**src/rtl/debounce_sched.sv**
```systemverilog
// Round-robin debounce scheduler: one shared stability counter serves NB_BTN synchronized buttons.
// Macros: COCOTB_SIM shortens the debounce window; DEBOUNCE_FALL_EVT_EN adds the fall_o pulse output.
//
// state   | meaning
// S_IDLE  | counter free; grant the next pending input found from rr_ptr upward
// S_COUNT | counter owned by `owner`; count timepulses until commit or abort
module debounce_sched #(
    parameter int NB_BTN          = 4,
    parameter int PULSE_PER_NS    = 5120,
`ifdef COCOTB_SIM
    parameter int DEBOUNCE_PER_NS = 5120 * 8
`else
    parameter int DEBOUNCE_PER_NS = 20_971_520
`endif
) (
    input  logic                      clk_i,
    input  logic                      rst_n_i,
    input  logic                      tp_i,
    input  logic [NB_BTN-1:0]         btn_i,
    output logic [NB_BTN-1:0]         btn_o,
    output logic [NB_BTN-1:0]         rise_o,
    output logic                      busy_o,
    output logic [$clog2(NB_BTN)-1:0] grant_o
`ifdef DEBOUNCE_FALL_EVT_EN
    ,
    output logic [NB_BTN-1:0]         fall_o
`endif
);

    localparam int MAX_COUNT = DEBOUNCE_PER_NS / PULSE_PER_NS - 1;
    localparam int CW        = (MAX_COUNT > 0) ? $clog2(MAX_COUNT + 1) : 1;
    localparam int GW        = $clog2(NB_BTN);

    typedef enum logic {
        S_IDLE  = 1'b0,
        S_COUNT = 1'b1
    } state_t;

    state_t              state_q, state_d;
    logic [NB_BTN-1:0]   sync1_q, sync2_q;
    logic [NB_BTN-1:0]   pend;
    logic [2*NB_BTN-1:0] pend_dbl;
    logic [NB_BTN-1:0]   pend_rot;
    logic [GW-1:0]       owner_q, owner_d;
    logic [GW-1:0]       rr_ptr_q, rr_ptr_d;
    logic [GW-1:0]       owner_inc;
    logic [GW-1:0]       rot_ofs;
    logic [GW:0]         pick_sum;
    logic [GW-1:0]       pick;
    logic                found;
    logic [CW-1:0]       counter_q, counter_d;
    logic [NB_BTN-1:0]   btn_d, rise_d;
`ifdef DEBOUNCE_FALL_EVT_EN
    logic [NB_BTN-1:0]   fall_d;
`endif

    assign pend = sync2_q ^ btn_o;

    // Rotating the pending vector by rr_ptr turns the wrap-around search into a plain lowest-bit search.
    assign pend_dbl = {pend, pend} >> rr_ptr_q;
    assign pend_rot = pend_dbl[NB_BTN-1:0];

    always_comb begin
        found   = 1'b0;
        rot_ofs = '0;
        for (int k = NB_BTN - 1; k >= 0; k--) begin
            if (pend_rot[k]) begin
                found   = 1'b1;
                rot_ofs = GW'(k);
            end
        end
    end

    always_comb begin
        pick_sum = {1'b0, rr_ptr_q} + {1'b0, rot_ofs};
        if (pick_sum >= (GW + 1)'(NB_BTN)) begin
            pick_sum = pick_sum - (GW + 1)'(NB_BTN);
        end
        pick = pick_sum[GW-1:0];
    end

    assign owner_inc = (owner_q == GW'(NB_BTN - 1)) ? '0 : owner_q + 1'b1;

    always_comb begin
        state_d   = state_q;
        owner_d   = owner_q;
        rr_ptr_d  = rr_ptr_q;
        counter_d = counter_q;
        btn_d     = btn_o;
        rise_d    = '0;
`ifdef DEBOUNCE_FALL_EVT_EN
        fall_d    = '0;
`endif
        case (state_q)
            S_IDLE: begin
                if (found) begin
                    owner_d   = pick;
                    counter_d = '0;
                    state_d   = S_COUNT;
                end
            end
            S_COUNT: begin
                // A bounce back to the committed level wins over a simultaneous terminal pulse.
                if (!pend[owner_q]) begin
                    state_d  = S_IDLE;
                    rr_ptr_d = owner_inc;
                end else if (tp_i) begin
                    if (counter_q == CW'(MAX_COUNT)) begin
                        btn_d[owner_q]  = sync2_q[owner_q];
                        rise_d[owner_q] = sync2_q[owner_q];
`ifdef DEBOUNCE_FALL_EVT_EN
                        fall_d[owner_q] = ~sync2_q[owner_q];
`endif
                        state_d         = S_IDLE;
                        rr_ptr_d        = owner_inc;
                    end else begin
                        counter_d = counter_q + 1'b1;
                    end
                end
            end
            default: state_d = S_IDLE;
        endcase
    end

    always_ff @(posedge clk_i or negedge rst_n_i) begin
        if (!rst_n_i) begin
            sync1_q   <= '0;
            sync2_q   <= '0;
            state_q   <= S_IDLE;
            owner_q   <= '0;
            rr_ptr_q  <= '0;
            counter_q <= '0;
            btn_o     <= '0;
            rise_o    <= '0;
`ifdef DEBOUNCE_FALL_EVT_EN
            fall_o    <= '0;
`endif
        end else begin
            sync1_q   <= btn_i;
            sync2_q   <= sync1_q;
            state_q   <= state_d;
            owner_q   <= owner_d;
            rr_ptr_q  <= rr_ptr_d;
            counter_q <= counter_d;
            btn_o     <= btn_d;
            rise_o    <= rise_d;
`ifdef DEBOUNCE_FALL_EVT_EN
            fall_o    <= fall_d;
`endif
        end
    end

    assign busy_o  = (state_q == S_COUNT);
    assign grant_o = owner_q;

endmodule

```
**config.mk**
```make
export PLATFORM = ihp-sg13g2
export DESIGN_NAME = debounce_sched
export DESIGN_NICKNAME = d
export VERILOG_FILES = /design/src/rtl/debounce_sched.sv
export SDC_FILE = /design/constraint.sdc
export NUM_CORES = 1
export LEC_CHECK = 0
export BUFFER_PORTS_ARGS = -buffer_cell sg13g2_buf_4
export CAP_MARGIN = 15
export CORE_MARGIN = 17
export CORE_UTILIZATION = 58
export CTS_BUF_LIST = sg13g2_buf_4
export DETAILED_ROUTE_END_ITERATION = 10
export GPL_TIMING_DRIVEN = 0
export PLACE_DENSITY = 0.85
export SLEW_MARGIN = 20
export SYNTH_ARGS = -nofsm -noshare
export SYNTH_HDL_FRONTEND = slang
export SYNTH_SLANG_ARGS = --single-unit
```
**constraint.sdc**
```tcl
create_clock -name clk_i -period 3 [get_ports clk_i]
set_input_delay 0.15 -clock clk_i [delete_from_list [all_inputs] [get_ports clk_i]]
set_output_delay 0.15 -clock clk_i [all_outputs]
set_load 0.01 [all_outputs]
```
# Yosys cells after proc, flatten, opt, wreduce, memory -nomap -nowiden
# Cells that the tools add are included.
# W data, S select, Z words.
totals:
  ff_bits: 33
  input_bits: 7
  wordCells: 66
op_classes:
  n_addsub: 4
  order_cmp: 3
  n_eq_ne: 8
  shift: 1
  muxes: 34
  bitwise_logic: 3
  n_reduce_logical: 5
ops:
  columns: ["operator", "n"]
  rows:
  - ["$mux W12", 4]
  - ["$pmux W12 S2", 1]
  - ["$mux W2", 9]
  - ["$mux W4", 4]
  - ["$add A12 B1 Y12 const B", 1]
  - ["$eq A12 B12 Y1 const B", 1]
  - ["$mux W1", 11]
  - ["$ne A2 B2 Y1 const B", 4]
  - ["$reduce_and A4 Y1", 2]
  - ["$shr A8 B2 Y4", 1]
  - ["$and A4 B4 Y4", 1]
  - ["$bmux W1 S2", 2]
  - ["$bwmux W4", 1]
  - ["$ne A2 B1 Y1 const B", 2]
  - ["$xor A4 B4 Y4", 1]
  - ["$add A2 B2 Y3", 1]
  - ["$ge A3 B3 Y1 const B", 1]
  - ["$lt A2 B3 Y1 const B", 1]
  - ["$reduce_and A3 Y1", 1]
  - ["$add A2 B1 Y2 const B", 1]
  - ["$demux W1 S2", 1]
  - ["$eq A2 B2 Y1 const B", 1]
  - ["$ge A2 B1 Y1 const B", 1]
  - ["$pmux W1 S2", 1]
  - ["4 further kinds", 4]

# Logic depth before layout (Yosys ltp)
# Gate-level depths: netlist of the first run.
depth:
  depth_word: 9
  depth_mapped: 7
  depth_no_buf: 5

# Worst setup path after synthesis of the first run
# No wires, ideal clock.
synth_timing:
  kind: "flip-flop to flip-flop"
  from: "register owner_q[0], in the netlist grant_o[0]"
  to: "register btn_o[3]"
  setup_ns: 0.117
  arrival_time_ns: 1.170
  required_time_ns: 2.883
  path_slack_ns: 1.713
  stages_incl_launch_ff: 6
  path_buffers: 0
  period_less_slack_ns: 1.287
  cell_sequence: "dfrbpq_1 inv_1 mux4_1 nor4_2 and4_1 a21o_1"
synth_via:
  elab_chain_cells: 5
synth_rtl:
  columns: ["element", "line_no", "rtl"]
  rows:
  - ["from (decl)", "44", "logic [GW-1:0] owner_q, owner_d;"]
  - ["from (signal assigned)", "142", "owner_q <= owner_d;"]
  - ["$lt A2 B3 Y1 (implied by the code) / $ge A2 B1 Y1 (equally long branches)", "109", "btn_d[owner_q] = sync2_q[owner_q];"]
  - ["$logic_and A1 B1 Y1 (implied by the code)", "109", null]
  - ["$mux W1 (implied by the code)", "109", null]
  - ["$demux W1 S2", "109", null]
  - ["$bwmux W4", "109", null]
  - ["to (signal assigned)", "145", "btn_o <= btn_d;"]
  - ["to (decl)", "20", "output logic [NB_BTN-1:0] btn_o,"]
# Parallel ways exist; a longest one is shown, timed or not. The select of a mux whose other input is x is not followed.
# A chain may end at the register's enable or synchronous reset.

# Final worst setup path of the first run
layout_timing:
  from: "register owner_q[0], in the netlist grant_o[0]"
  to: "register counter_q[3]"
layout_via:
  elab_chain_cells: 4
layout_rtl:
  columns: ["element", "line_no", "rtl"]
  rows:
  - ["$bmux W1 S2", "104", "if (!pend[owner_q]) begin"]
  - ["$mux W1 (implied by the code)", "104", null]
  - ["$ne A2 B1 Y1 (no source line)", null, null]
  - ["$reduce_and A4 Y1 (no source line)", null, null]
  - ["to (signal assigned)", "144", "counter_q <= counter_d;"]
  - ["to (decl)", "51", "logic [CW-1:0] counter_q, counter_d;"]
# No other way between the ends. The select of a mux whose other input is x is not followed.

==> results of run 1 <==
metal layers:
layer	vias to the layer above	GRT usage (%)	wire [microns]
Metal3	44	9.37	1840
Metal5	-	0	3
Metal2	556	18.3	2740
Metal4	4	0.455	205
Metal1	646	-	-
kinds of logic after synthesis:
logic type             count (synthesis)  synth area share [%]
AND/OR/NAND/NOR                       52                  18.2
AO/OA/AOI/OAI                         40                  14.4
flip-flops                            33                  58.0
buffers and inverters                 14                  2.99
XOR/XNOR                               6                  3.12
multiplexers                           4                  3.32
timing repair:
item,in CTS,in global routing
endpoints found under the setup margin,0,0
hold buffers,0,4
endpoints found under the hold margin,0,4
report_power, final:
group          internal [W]  switching, W
clock              0.000117      0.000111
combinational      0.000127      0.000153
sequential         0.000692     0.0000501
total              0.000936      0.000313
registers in the layout, summed over array words and instances, names as in the netlist:
signal / cells
busy_o: 1
grant_o: 2
counter_q: 12
sync1_q: 4
rise_o: 4
sync2_q: 4
btn_o: 4
rr_ptr_q: 2
area by class of cell:
class / instances / area share [%]
Clock buffer: 9 / 3.92
Multi-Input combinational cell: 102 / 32.6
Buffer: 3 / 0.707
Clock inverter: 7 / 1.14
Sequential cell: 33 / 48.5
Inverter: 11 / 1.80
Timing Repair Buffer: 30 / 11.3
cell usage after synthesis, drive strengths merged (4+ instances only):
| master | instances |
|---|---|
| nand2b | 5 |
| inv | 11 |
| nand3 | 5 |
| a22oi | 7 |
| dfrbpq | 33 |
| xnor2 | 4 |
| o21ai | 15 |
| nor2 | 8 |
| and2 | 5 |
| and4 | 5 |
| nand2 | 11 |
| a21o | 7 |
| a21oi | 11 |
path summary, 6_finish.rpt:
| kind | end | cells past startpoint | from |
|---|---|---|---|
| worst max-delay path | counter_q[3] | 9 | grant_o[0] |
| worst min-delay path | sync2_q[1] | 0 | sync1_q[1] |
| worst max register to register | counter_q[3] | 9 | grant_o[0] |
| min in group asynchronous | counter_q[11] | 2 | rst_n_i |
| worst min register to register | sync2_q[1] | 0 | sync1_q[1] |
| max in group asynchronous | btn_o[2] | 3 | rst_n_i |
critical path, cell delays in order (launching register included):
cell and delay, ps:
dfrbpq_1 180, buf_1 140, inv_1 130, mux4_1 330, nor3_2 180, buf_1 210
or2_1 120, buf_2 80, buf_1 170, a22oi_1 100
through the flow:
step                std cells  power (W)  hold WS [ps]  util (%)  setup slack, ps
global placement          166   0.000986           184      68.8             1550
CTS                       191    0.00125          12.4      74.1             1230
detailed placement        175    0.00102           190      70.3             1250
global route              195    0.00131           200      75.6             1080
finish                    195    0.00125           197      75.6             1220
floorplan                 149   0.000918           182         -             1710
==> flow_summary.toml, run 1 <==
[outcome]
status = "finished, final reports clean"

[power]
leakage_nw = 90.3
ir_drop_uv = 2780
power.density_nw_per_um2 = 375

[global_route]
grt_start_max_net_pins = 9
antenna_found_initial = 0
grt.total_usage_pct = 6.72
grt_pass1_wl_mm = 7.82
grt_pass1_vias = 1261
overflow = 0

[floorplan]
dieArea_sq_um = 10700
fp.coreArea_sq_um = 4410
tap_cells = 0
initial_utilization_pct = 63.2
rows = 17
die_h_microns = 103
ios = 18
die_w_microns = 103

[cts]
cts.sinks = 33
cts_max_level = 3
clk_pin_slew_ps = 40
cts_root_buffer = "buf_4"
clk_latency_ps = 220
cts_resized = 0
cts-buffers-inserted = 9
cts_setup_buffers = 0
cts_tree = "done"
clockBufferDepth = 2

[route]
drtAntennaViolNets = 0
drc_errors = 0
wl_mm = 4.79
viasPerCell = 6.41
drtIter0Drc = 104
vias = 1250
dr.pass1.iters = 4
wire_per_inst_microns = 24.6

[timing]
hold_viol_final = 0
clock_skew_ps = 6.73
tns_ps = 0
period_minus_slack_ps = 1780
slew_headroom_pct = 84.8
period_share_pct = 59.4
timing.fmax_mhz = 561
finalSetupViolations = 0
tightest_slew_ps = 382
drv_fanout = 0
drv_slew = 0
rsz0062_at_grt = "false"

[placed_design]
place_area_sq_um = 3100
port_buffers = 17
dpl.hpwl_mm = 3.46
gp_congestion = 0.476

[setup_path]
cp-end-kind = "register"
critPathMaxFanout = 8
ff2ff_setup_slack_ps = 1220
worstPathArrival_ps = 1870
crit_type = "reg2reg"
worst_setup_path_start_kind = "register"
required_ps = 3080

[finish]
drive_gt1_share_pct = 15.9
multi_input_area_sq_um = 1090
fin_nets = 197
layout_common_cells = "dfrbpq_1, buf_4, inv_1"
register_area_sq_um = 1620
final_common_cell = "dfrbpq_1"
finish.instance_area_sq_um = 3330
n_antenna_cell = 0
fillers = 184
syn_to_final_growth_pct = 19.6

[logic_synthesis]
ys_types = 28
syn_area_sq_um = 2790
synth_top_area_share_pct = 58.0
synth_top_cell_by_area = "dfrbpq_1"
syn_nets = 156
syn_inst = 149
synth.avg_cell_area_sq_um = 18.7
seq_area_frac_synth_pct = 58.0
yosys-top-cells-area = "dfrbpq_1, o21ai_1, a21oi_1, a21o_1, a22oi_1"
ys_seq_elements = 33
synth_flop_cell = "dfrbpq_1"
yosysWarningCount = 1

[run]
maxCapViolations = 0

[hold_path]
hold_path_class = "reg2reg"
Note: power is estimated with default switching activity, not from simulation.
==> run 2, diff against run 1 <==
--- a/config.mk
+++ b/config.mk
@@ -5,14 +5,15 @@
 export SDC_FILE = /design/constraint.sdc
 export NUM_CORES = 1
 export LEC_CHECK = 0
+export ABC_AREA = 1
 export BUFFER_PORTS_ARGS = -buffer_cell sg13g2_buf_4
 export CAP_MARGIN = 15
 export CORE_MARGIN = 17
-export CORE_UTILIZATION = 58
+export CORE_UTILIZATION = 54
 export CTS_BUF_LIST = sg13g2_buf_4
 export DETAILED_ROUTE_END_ITERATION = 10
 export GPL_TIMING_DRIVEN = 0
-export PLACE_DENSITY = 0.85
+export PLACE_DENSITY = 0.82
 export SLEW_MARGIN = 20
 export SYNTH_ARGS = -nofsm -noshare
 export SYNTH_HDL_FRONTEND = slang
==> constraint.sdc (replaced) <==
create_clock -name clk_i -period 1.6 [get_ports clk_i]
set_input_delay 0.08 -clock clk_i [delete_from_list [all_inputs] [get_ports clk_i]]
set_output_delay 0.08 -clock clk_i [all_outputs]
set_load 0.01 [all_outputs]
==> run 2 against run 1 <==
Compared with the run above: global-route usage is 0.58 points lower; wire length rose by 7.2%; cell count up 38%; hold slack got worse by 75 ps.
==> flow_summary.toml, run 2 <==
[finish]
final_common_cell = "nand2_1"
n_antenna_cell = 0
drive_gt1_share_pct = 17.1
register_area_sq_um = 1620
syn_to_final_growth_pct = 22.6
fillers = 260
fin_nets = 271
largest-register = "counter_q"
multi_input_area_sq_um = 1220
layout_common_cells = "nand2_1, inv_1, buf_4"
largest_register_ffs = 12

[logic_synthesis]
synth_common_cells = "nand2_1, inv_1, dfrbpq_1"
syn_nets = 219
yosysWarningCount = 1
synth.avg_cell_area_sq_um = 14.3
synthMuxAreaShare_pct = 0
synth_comb_area_leader = "simple AND/OR/NAND/NOR gates"
ys_types = 20
seq_area_frac_synth_pct = 53.2
syn_inst = 212
syn_area_sq_um = 3040
synth_top_cell_by_area = "dfrbpq_1"
synth_xor_area_share_pct = 1.91
yosys-top-cells-area = "dfrbpq_1, nand2_1, inv_1, o21ai_1, nand3_1"
synth_top_area_share_pct = 53.2
synth_compound_area_share_pct = 6.98
synth-simple-area-share_pct = 30.4
synth_flop_cell = "dfrbpq_1"
yosysMostFrequentCell = "nand2_1"
ys_seq_elements = 33

[run]
maxCapViolations = 0

[cts]
cts_root_buffer = "buf_4"
clockBufferDepth = 2
cts-buffers-inserted = 9
clk_latency_ps = 220
cts.sinks = 33
cts_tree = "done"
clk_pin_slew_ps = 40
cts_max_level = 3

[timing]
tightest_slew_ps = 243
timing.fmax_mhz = 647
period_share_pct = 96.6
drv_slew = 0
finalSetupViolations = 0
drv_fanout = 0
clock_skew_ps = 5.35
tns_ps = 0
hold_viol_final = 0
slew_headroom_pct = 90.3
period_minus_slack_ps = 1550

[floorplan]
tap_cells = 0
initial_utilization_pct = 56.9
dieArea_sq_um = 11900
ios = 18
rows = 19
fp.coreArea_sq_um = 5340
die_w_microns = 109
die_h_microns = 109

[setup_path]
crit_chain = "nand3_1 -> nor3_2 -> nand4_1 -> nor4_2 -> buf_1 -> nand3_1 -> buf_4 -> inv_2 -> nand3_1 -> inv_1"
path_depth = 10
required_ps = 1700
reg2reg_to = "rise_o[1]"
crit_family = "simple AND/OR/NAND/NOR gates"
startpoint = "counter_q[1]"
critPathMaxFanout = 5
reg2reg_from = "counter_q[1]"
worst_setup_path_start_kind = "register"
worstPathArrival_ps = 1640
crit_type = "reg2reg"
ff2ff_setup_slack_ps = 50
critPathCapture = "rise_o[1]"
path_common_cell = "nand3_1"
critPathBufInv = 4
cp-end-kind = "register"
cpMaxStageDelayCell = "nor4_2"
slowest_delay_ps = 220
reg2reg_depth = 10

[hold_path]
hold_path_class = "in2reg"

[route]
dr.pass1.iters = 4
drtIter0Drc = 93
vias = 1488
drc_errors = 0
wl_mm = 5.14
viasPerCell = 5.53
drtAntennaViolNets = 0
wire_per_inst_microns = 19.1

[global_route]
antenna_found_initial = 0
overflow = 0
grt_pass1_wl_mm = 8.19
grt_pass1_vias = 1422
grt.total_usage_pct = 6.14
grt_start_max_net_pins = 9

[placed_design]
port_buffers = 17
dpl.hpwl_mm = 3.53
gp_congestion = 0.464

[power]
ir_drop_uv = 7060
leakage_nw = 122
power.density_nw_per_um2 = 699
p_total_w = 0.00261

[outcome]
status = "finished, final reports clean"
run 2: worst min path at each step:
stage | from | endpoint | slack (ps) | cells after the start
floorplan | btn_i[0] | sync1_q[0] | 110 | 0
global placement | btn_i[1] | sync1_q[1] | 170 | 1
detailed placement | btn_i[0] | sync1_q[0] | 170 | 1
CTS | tp_i | busy_o | 110 | 4
global route | tp_i | busy_o | 120 | 4
finish | tp_i | busy_o | 120 | 4
run 2: stage by stage:
| step | util [%] | cell area (sq um) | hold WS (ps) | setup WS (ps) | std cells |
|---|---|---|---|---|---|
| global placement | 61.5 | 3290 | 172 | -26.9 | 229 |
| finish | 69.8 | 3730 | 122 | 54.2 | 269 |
| floorplan | - | 3040 | 112 | 231 | 212 |
| global route | 69.8 | 3730 | 123 | -71.3 | 269 |
| detailed placement | 62.8 | 3350 | 172 | -173 | 238 |
| CTS | 67.5 | 3610 | 113 | 5.82 | 259 |
run 2: tightest hold or removal path, stage by stage:
cell and delay, ps:
buf_4 60, nand4_1 50, nand2b_1 60, nand2_1 30
run 2: cell type report:
cell class | instances | area share [%]
multi-input combinational | 141 | 32.7
timing repair buffer | 41 | 13.0
sequential | 33 | 43.5
inverter | 35 | 5.26
clock inverter | 7 | 1.02
clock buffer | 9 | 3.50
buffer | 3 | 1.02
run 2: timing repair:
item | in CTS | in global routing
resized for setup | 5 | 11
cloned | 0 | 0
pin swaps | 1 | 7
hold buffers | 4 | 0
setup buffers | 1 | 10
hold endpoints to repair | 4 | 0
setup endpoints to repair | 18 | 20
run 2: cells by family after synthesis:
kind of cell    count (synthesis)
buf+inv                        38
compound gates                 23
flops                          33
simple gates                  114
xor+xnor                        4
run 2: metal layers:
layer / vias to the layer above / wire (microns) / global-route usage [%]
Metal1: 809 / - / -
Metal2: 643 / 2980 / 16.5
Metal3: 36 / 2040 / 9.12
Metal4: 0 / 115 / 0
Metal5: - / 0 / 0
run 2: power by group:
part           internal [W]  total [W]  switching [W]
Clock              0.000219   0.000424       0.000205
Combinational      0.000351   0.000853       0.000502
Sequential          0.00126    0.00133      0.0000711
Total               0.00183    0.00261       0.000778
==> run 3, diff against run 2 <==
--- a/config.mk
+++ b/config.mk
@@ -5,11 +5,10 @@
 export SDC_FILE = /design/constraint.sdc
 export NUM_CORES = 1
 export LEC_CHECK = 0
-export ABC_AREA = 1
 export BUFFER_PORTS_ARGS = -buffer_cell sg13g2_buf_4
-export CAP_MARGIN = 15
+export CAP_MARGIN = 20
 export CORE_MARGIN = 17
-export CORE_UTILIZATION = 54
+export CORE_UTILIZATION = 53
 export CTS_BUF_LIST = sg13g2_buf_4
 export DETAILED_ROUTE_END_ITERATION = 10
 export GPL_TIMING_DRIVEN = 0
==> run 3 against run 2 <==
Compared with the run above: core utilization is 0.67 points lower; clock skew about the same; hold slack improved by 34 ps; via count is 13% lower; flip-flop and latch count is the same; critical path type unchanged; largest power group unchanged.
==> flow_summary.toml, run 3 (synthesis gave the netlist of run 1 again) <==
[timing]
clock_skew_ps = 5.14
slew_headroom_pct = 86.6
rsz0062_at_grt = "false"
drv_fanout = 0
timing.fmax_mhz = 683
tightest_slew_ps = 335
tns_ps = 0
finalSetupViolations = 0
hold_viol_final = 0
period_share_pct = 91.5
drv_slew = 0
period_minus_slack_ps = 1460

[cts]
clk_pin_slew_ps = 40
cts-buffers-inserted = 9
clk_latency_ps = 220
cts_max_level = 3
cts_root_buffer = "buf_4"
cts.sinks = 33
cts_tree = "done"
clockBufferDepth = 2

[route]
drtAntennaViolNets = 0
wl_metal2_mm = 2.71
wire_per_inst_microns = 23.8
wl_metal4_microns = 169
drtIter0Drc = 42
wl_metal3_mm = 1.87
dr.pass1.iters = 4
vias = 1296
drc_errors = 0
wl_mm = 4.77
viasPerCell = 6.48

[finish]
final_common_cell = "dfrbpq_1"
finish.instance_area_sq_um = 3390
largest_register_ffs = 12
syn_to_final_growth_pct = 21.4
layout_common_cells = "dfrbpq_1, buf_4, inv_1"
n_antenna_cell = 0
fin_util_pct = 69.1
drive_gt1_share_pct = 18.0
largest-register = "counter_q"
fin_nets = 202

[floorplan]
initial_utilization_pct = 56.9
die_h_microns = 107
dieArea_sq_um = 11300
tap_cells = 0
die_w_microns = 107
ios = 18
fp.coreArea_sq_um = 4900
rows = 18

[run]
maxCapViolations = 0

[global_route]
grt_pass1_wl_mm = 7.70
grt_pass1_vias = 1276
overflow = 0
grt_start_max_net_pins = 9
grt.total_usage_pct = 6.26
antenna_found_initial = 0

[power]
power.density_nw_per_um2 = 699
p_total_w = 0.00237
ir_drop_uv = 6040
leakage_nw = 116

[setup_path]
crit_family = "buffers and inverters"
crit_type = "reg2reg"
critPathMaxFanout = 8
cp-end-kind = "register"
worstPathArrival_ps = 1550
required_ps = 1690
crit_chain = "xnor2_1 -> mux4_1 -> nor3_2 -> buf_4 -> or2_1 -> buf_2 -> buf_2 -> a22oi_1"
cpMaxStageDelayCell = "mux4_1"
slowest_delay_ps = 280
worst_setup_path_start_kind = "register"
path_common_cell = "buf_2"
critPathBufInv = 3

[hold_path]
hold_path_class = "in2reg"

[placed_design]
dpl.hpwl_mm = 3.52
gp_congestion = 0.470
port_buffers = 17
place_area_sq_um = 3110

[outcome]
status = "finished, final reports clean"
[run 3: worst paths after layout]
| kind | start | end | slack, ps | cells past startpoint |
|---|---|---|---|---|
| setup / recovery | sync2_q[0] | counter_q[6] | 140 | 8 |
| hold / removal | tp_i | busy_o | 160 | 3 |
| setup reg to reg | sync2_q[0] | counter_q[6] | 140 | 8 |
| hold reg to reg | sync1_q[0] | sync2_q[0] | 200 | 0 |
| max in group asynchronous | rst_n_i | counter_q[0] | 970 | 4 |
| min in group asynchronous | rst_n_i | counter_q[9] | 190 | 2 |
[run 3: where the power goes]
part / internal [W] / switching, W
Sequential: 0.00130 / 0.0000952
Clock: 0.000219 / 0.000206
Combinational: 0.000256 / 0.000293
Total: 0.00177 / 0.000594
[run 3: layout make-up]
cell class | count | area, sq um
plain buffers | 3 | 23.6
inverters | 11 | 61.7
clock inverters | 7 | 38.1
flip-flops and latches | 33 | 1620
fillers | 232 | 1510
repair buffers | 35 | 426
multi-input cells | 102 | 1090
clock buffers | 9 | 131
[run 3: repair_timing]
item	in CTS	in global routing
cloned	0	0
hold endpoints to repair	4	0
setup buffers	1	3
setup endpoints to repair	9	13
gates resized for setup	2	3
pin swaps	0	1
hold buffers	4	0
[run 3: tightest hold or removal path: cells and delay by family]
| family | cells | cell delay (ps) |
|---|---|---|
| compound gates | 2 | 200 |
| buf+inv | 1 | 70 |
[run 3: per-stage QoR]
step / instances / worst slack [ps] / hold WS (ps)
after global placement: 166 / 149 / 172
after CTS: 197 / 7.14 / 156
after global routing: 200 / 5.66 / 151
after detailed placement: 176 / -120 / 172
final: 200 / 137 / 156
after floorplan: 149 / 313 / 112
[run 3: routing by layer]
metal	part of all wire [%]	vias to the layer above	track usage [%]
Metal3	39	55	9.06
Metal4	3.5	2	0
Metal1	-	656	-
Metal2	57	583	17.0
Metal5	0.19	-	0
